==> src/rtl/mp_add_pkg.sv <==
// Shared types and constants for the multi-precision add/subtract sequencer.
package mp_add_pkg;

    typedef enum logic [1:0] {
        IDLE = 2'd0,
        RUN  = 2'd1,
        DONE = 2'd2
    } state_e;

    localparam int BYTE_W = 8;

    // Width of the byte index; never narrower than one bit so NUM_BYTES = 1 still works.
    function automatic int idx_width(input int n);
        return (n <= 1) ? 1 : $clog2(n);
    endfunction

endpackage

==> src/rtl/byte_adder8.sv <==
// Combinational 8-bit ripple-carry adder built from per-bit full adders.
module byte_adder8
    import mp_add_pkg::*;
(
    input  logic [BYTE_W-1:0] a,
    input  logic [BYTE_W-1:0] b,
    input  logic              ci,
    output logic [BYTE_W-1:0] s,
    output logic              co
);

    logic [BYTE_W:0] c;

    assign c[0] = ci;

    for (genvar gi = 0; gi < BYTE_W; gi++) begin : g_fa
        assign s[gi]   = a[gi] ^ b[gi] ^ c[gi];
        assign c[gi+1] = (a[gi] & b[gi]) | (c[gi] & (a[gi] ^ b[gi]));
    end

    assign co = c[BYTE_W];

endmodule

==> src/rtl/mp_add_seq.sv <==
// Byte-serial multi-precision add/subtract sequencer (LSB byte first).
// Optional zero flag port is enabled with ADD_SEQ_ZERO_FLAG_EN.
module mp_add_seq
    import mp_add_pkg::*;
#(
    parameter int NUM_BYTES = 4
) (
    input  logic                        clk,
    input  logic                        rst_n,
    input  logic                        in_valid,
    output logic                        in_ready,
    input  logic [BYTE_W*NUM_BYTES-1:0] op_a,
    input  logic [BYTE_W*NUM_BYTES-1:0] op_b,
    input  logic                        op_sub,
    output logic                        out_valid,
    input  logic                        out_ready,
    output logic [BYTE_W*NUM_BYTES-1:0] result,
    output logic                        carry_out,
`ifdef ADD_SEQ_ZERO_FLAG_EN
    output logic                        zero,
`endif
    output logic                        overflow
);

    localparam int W     = BYTE_W * NUM_BYTES;
    localparam int IDX_W = idx_width(NUM_BYTES);

    state_e             state_q, state_d;
    logic [IDX_W-1:0]   idx_q, idx_d;
    logic [W-1:0]       a_q, a_d;
    logic [W-1:0]       b_q, b_d;
    logic [W-1:0]       result_q, result_d;
    logic               carry_q, carry_d;
    logic               carry_out_q, carry_out_d;
    logic               overflow_q, overflow_d;
    logic               zero_q, zero_d;

    logic [IDX_W+2:0]   bit_off;
    logic [BYTE_W-1:0]  sum;
    logic               cout;
    logic               last_byte;

    assign bit_off   = {idx_q, 3'b000};
    assign last_byte = (idx_q == IDX_W'(NUM_BYTES - 1));

    byte_adder8 u_byte_adder8 (
        .a  (a_q[bit_off +: BYTE_W]),
        .b  (b_q[bit_off +: BYTE_W]),
        .ci (carry_q),
        .s  (sum),
        .co (cout)
    );

    always_comb begin
        state_d     = state_q;
        idx_d       = idx_q;
        a_d         = a_q;
        b_d         = b_q;
        result_d    = result_q;
        carry_d     = carry_q;
        carry_out_d = carry_out_q;
        overflow_d  = overflow_q;
        zero_d      = zero_q;
        in_ready    = 1'b0;
        out_valid   = 1'b0;

        case (state_q)
            IDLE: begin
                in_ready = 1'b1;
                if (in_valid) begin
                    // Subtraction is A + ~B + 1: the +1 enters through the carry register.
                    a_d     = op_a;
                    b_d     = op_sub ? ~op_b : op_b;
                    carry_d = op_sub;
                    idx_d   = '0;
                    zero_d  = 1'b1;
                    state_d = RUN;
                end
            end
            RUN: begin
                result_d[bit_off +: BYTE_W] = sum;
                carry_d = cout;
                zero_d  = zero_q & (sum == '0);
                if (last_byte) begin
                    carry_out_d = cout;
                    overflow_d  = (a_q[W-1] == b_q[W-1]) && (sum[BYTE_W-1] != a_q[W-1]);
                    state_d     = DONE;
                end else begin
                    idx_d = idx_q + 1'b1;
                end
            end
            DONE: begin
                out_valid = 1'b1;
                if (out_ready) begin
                    state_d = IDLE;
                end
            end
            default: state_d = IDLE;
        endcase
    end

    always_ff @(posedge clk or negedge rst_n) begin
        if (!rst_n) begin
            state_q     <= IDLE;
            idx_q       <= '0;
            a_q         <= '0;
            b_q         <= '0;
            result_q    <= '0;
            carry_q     <= 1'b0;
            carry_out_q <= 1'b0;
            overflow_q  <= 1'b0;
            zero_q      <= 1'b0;
        end else begin
            state_q     <= state_d;
            idx_q       <= idx_d;
            a_q         <= a_d;
            b_q         <= b_d;
            result_q    <= result_d;
            carry_q     <= carry_d;
            carry_out_q <= carry_out_d;
            overflow_q  <= overflow_d;
            zero_q      <= zero_d;
        end
    end

    assign result    = result_q;
    assign carry_out = carry_out_q;
    assign overflow  = overflow_q;
`ifdef ADD_SEQ_ZERO_FLAG_EN
    assign zero      = zero_q;
`else
    logic unused_zero;
    assign unused_zero = zero_q;
`endif

endmodule

==> config.mk <==
export PLATFORM = ihp-sg13g2
export DESIGN_NAME = mp_add_seq
export DESIGN_NICKNAME = d
export VERILOG_FILES = /design/src/rtl/mp_add_pkg.sv /design/src/rtl/byte_adder8.sv /design/src/rtl/mp_add_seq.sv
export SDC_FILE = /design/constraint.sdc
export NUM_CORES = 1
export LEC_CHECK = 0
export BUFFER_PORTS_ARGS = -buffer_cell sg13g2_buf_2
export CAP_MARGIN = 10
export CORE_MARGIN = 20
export CORE_UTILIZATION = 56
export DETAILED_ROUTE_END_ITERATION = 10
export PLACE_DENSITY = 0.9
export SETUP_SLACK_MARGIN = 0.15
export SLEW_MARGIN = 20
export SYNTH_ARGS = -nofsm -noshare
export SYNTH_HDL_FRONTEND = slang
export SYNTH_HIERARCHICAL = 1
export SYNTH_SLANG_ARGS = --single-unit
==> constraint.sdc <==
create_clock -name clk -period 2.6 [get_ports clk]
set_input_delay 0.26 -clock clk [delete_from_list [all_inputs] [get_ports clk]]
set_output_delay 0.26 -clock clk [all_outputs]
set_load 0.02 [all_outputs]
==> impl_summary.log <==
[metrics] proportion of layout cells with a drive suffix above 1: 24.8%
[metrics] total clock buffers created by CTS: 17
[metrics] Slew Limit Headroom: 83.1%
[metrics] status: finished with violations
[metrics] worst setup path category: reg -> reg
[metrics] proportion of synthesized chip area in sequential cells: 54.9%
[metrics] slack of the critical path: 0.350 ns
[metrics] first-pass GRT wire length: 26.2 mm
[metrics] violations in the final reports: fanout limit
[metrics] Die ar.: 28300 um2
[metrics] number of routed nets with antenna violations: 0
[metrics] R2R Setup Slk: 0.35 ns
[metrics] worst-path cell chain: buf_2 > mux4_1 > nor3_1 > or4_1 > a22oi_1 > o21ai_1 > xnor2_1 > nand2b_1 > o21ai_1 > mux2_1
[metrics] Tcrit/Tclk final: 86.5%
[metrics] fill count: 691
[metrics] diode count: 0
[metrics] post-synthesis to final-layout area growth: 15.1%
[metrics] Metal4 layer usage reported by global route: 0.404%
[metrics] vertical die dimension: 168 um
[metrics] Critical Path RT: 2.82 ns
[metrics] vias in the first global route: 3612
[metrics] TritonCTS clock tree: done
[metrics] Worst Path Max Fanout: 8
[metrics] average cell area after synthesis: 25.0 um2
[metrics] number of register bits inferred by synthesis: 103
[metrics] cell count after synthesis: 367
[metrics] startpoint of the worst register-to-register path: idx_q[0]$_DFFE_PN0P_
[metrics] count of synthesis-stage warnings from yosys: 4
[metrics] fin. max-slew vios: 0
[metrics] post-detailed-route DRC marker count: 0
[metrics] sequential cell area in the final layout: 5050 um2
[metrics] detailed-route via count: 3300
[metrics] largest stage delay on the critical path: 0.39 ns
[metrics] count of TritonRoute iterations in the first routing pass: 4
[metrics] Setup Total Neg Slack: 0 ns
[metrics] number of rows created at floorplan: 33
[metrics] final hold violations: 0
[metrics] Total Wirelength: 17.0 mm
[metrics] endpoint arrival time on the critical path: 2.47 ns
[metrics] Period minus WS final: 2.25 ns
[metrics] Routability Congestion: 0.575
[metrics] width of the die: 168 um
[metrics] Most Crowded Layer GR: Metal2
[metrics] quantity of hold-fixing buffers added after cts: 0
[metrics] Net Count, Synth: 436
[metrics] reg-to-reg critical path endpoint: overflow$_DFFE_PN0P_
[metrics] via count normalized by instance count: 6.40
[metrics] Worst Setup Start Kind: flop
[metrics] post_cts resized: 0
[metrics] Metal3 capacity usage during global routing: 13.4%
[metrics] I/O Pins: 105
[metrics] Synth Cell Area: 9190 um2
[metrics] unrepaired setup endpoints after global routing: no
[metrics] pre-CTS setup slack: 0.373 ns
[metrics] pin count of the biggest net entering global routing: 17
[metrics] Clock Latency Late Sink: 0.34 ns
[metrics] combined area of the multi-input logic cells: 3830 um2
[metrics] I/O Buffers: 104
[metrics] unique cell type count in the Yosys netlist: 31
[metrics] Clock transition at path regs: 0.04 ns
[metrics] end of the worst hold path: a_q[28]$_DFFE_PN0P_
[metrics] GRT Residual Overflow: 0
[metrics] standard cell with the maximum stage delay on the critical path: dfrbpq_1
[metrics] cell count of the worst hold path: 2
[metrics] startpoint of the lowest-slack hold path: op_a[28]
[metrics] Peak Freq: 0.444 GHz
[metrics] number of cells on the worst reg-to-reg path: 10
[metrics] number of buffers inserted by post-CTS setup repair: 0
[metrics] number of antenna violations at the first check in global routing: 0
[metrics] maximum level of the CTS H-tree: 4
[metrics] max-fanout violation count: 1
[metrics] Root Buffer Master: buf_4
[metrics] count of endpoints failing setup in the final report: 0
[metrics] sort of element at the end of the critical path: flop
[metrics] WL per Instance: 33.0 um
[metrics] overall global routing resource usage: 8.36%
[metrics] initial detailed-routing violation count: 174
[metrics] Final #Nets: 578
[metrics] Worst Skew: 0.00514 ns
[metrics] commonest cells after routing, fill and taps aside: buf_2 (105), dfrbpq_1 (103), mux2_1 (99)
[metrics] starting density of the core: 57.7%
[metrics] number of sinks handled by clock tree synthesis: 103
[metrics] Top FF cell, synth: dfrbpq_1
[metrics] Worst Hold Class: in -> reg
[metrics] Worst Tran Pin Value: 0.425 ns
[metrics] detailed placer's ending HPWL: 13.8 mm
[metrics] Metal2 usage in global routing: 20.6%
[metrics] Max Buffers Root-to-Sink: 2
[metrics] Tap Cells: 0
[metrics] area of the core: 15900 um2
[metrics] final core utilization: 66.4%
[metrics] Crit path top cell by count: o21ai_1
[metrics] most common library cell in the layout ignoring fill and taps: buf_2
[metrics] count of max-cap constraint violations: 0
==> flip-flops by register name (all words and copies together), names as in the netlist <==
register and cells:
a_q 32, b_q 32, carry_out 1, carry_q 1, idx_q 2, overflow 1, result 32, state_q 2
==> final cells by class <==
type                            instances  share of cell area [%]
Clock buffer                           17                    3.71
Multi-Input combinational cell        239                    36.2
Timing Repair Buffer                  143                    11.6
Clock inverter                          9                   0.463
Inverter                                5                   0.257
Sequential cell                       103                    47.7
==> synthesized netlist by cell type, types with 5 or more instances <==
cell / instances / share of area [%]
mux2_1: 99 / 20
inv_1: 5 / 0.30
nand2_1: 9 / 0.71
a21oi_1: 5 / 0.49
nand2b_1: 6 / 0.59
buf_4: 8 / 1.3
xnor2_1: 13 / 2.1
xor2_1: 34 / 5.4
buf_2: 7 / 0.69
mux4_1: 16 / 6.6
nor3_1: 8 / 0.79
nor2_1: 10 / 0.79
dfrbpq_1: 103 / 55
o21ai_1: 9 / 0.89
==> how the worst max path moves through the flow <==
stage,startpoint,to,cells after the start
3_5_place_dp,idx_q[0]$_DFFE_PN0P_,overflow$_DFFE_PN0P_,10
4_1_cts,idx_q[0]$_DFFE_PN0P_,overflow$_DFFE_PN0P_,10
6_report,idx_q[0]$_DFFE_PN0P_,overflow$_DFFE_PN0P_,10
5_1_grt,idx_q[0]$_DFFE_PN0P_,overflow$_DFFE_PN0P_,10
3_3_place_gp,idx_q[0]$_DFFE_PN0P_,overflow$_DFFE_PN0P_,10
2_1_floorplan,idx_q[0]$_DFFE_PN0P_,overflow$_DFFE_PN0P_,13
==> routing by layer <==
layer	wire length [um]	share of wire [%]
Metal5	0	0
Metal4	462	2.7
Metal3	7580	45
Metal2	8960	53
==> through the flow <==
step	hold WS (ns)	cells	instance area [um2]
after floorplan	0.299	367	9190
after global placement	0.307	490	10100
after detailed placement	0.309	490	10100
after CTS	0.100	516	10600
after global routing	0.0687	516	10600
final	0.111	516	10600
==> worst max-delay path: cells and delay by family (launching register included) <==
family / cells / cell delay [ns]
compound gates: 3 / 0.42
xor+xnor: 1 / 0.22
buf+inv: 1 / 0.25
flops: 1 / 0.39
mux: 2 / 0.47
simple gates: 3 / 0.40
==> cells by family (layout without fill, tap and decap cells) <==
logic type             count (synthesis)  count (layout)  share of synthesized area [%]
flip-flops                           103             103                           54.9
AO/OA/AOI/OAI                         20              20                           2.21
AND/OR/NAND/NOR                       57              57                           5.90
multiplexers                         115             115                           26.2
XOR/XNOR                              47              47                           7.43
buffers and inverters                 25             174                           3.36
Power is left out: the tool's default activity adds up to more than one toggle a clock period on the data nets, which glitch-free logic cannot reach.
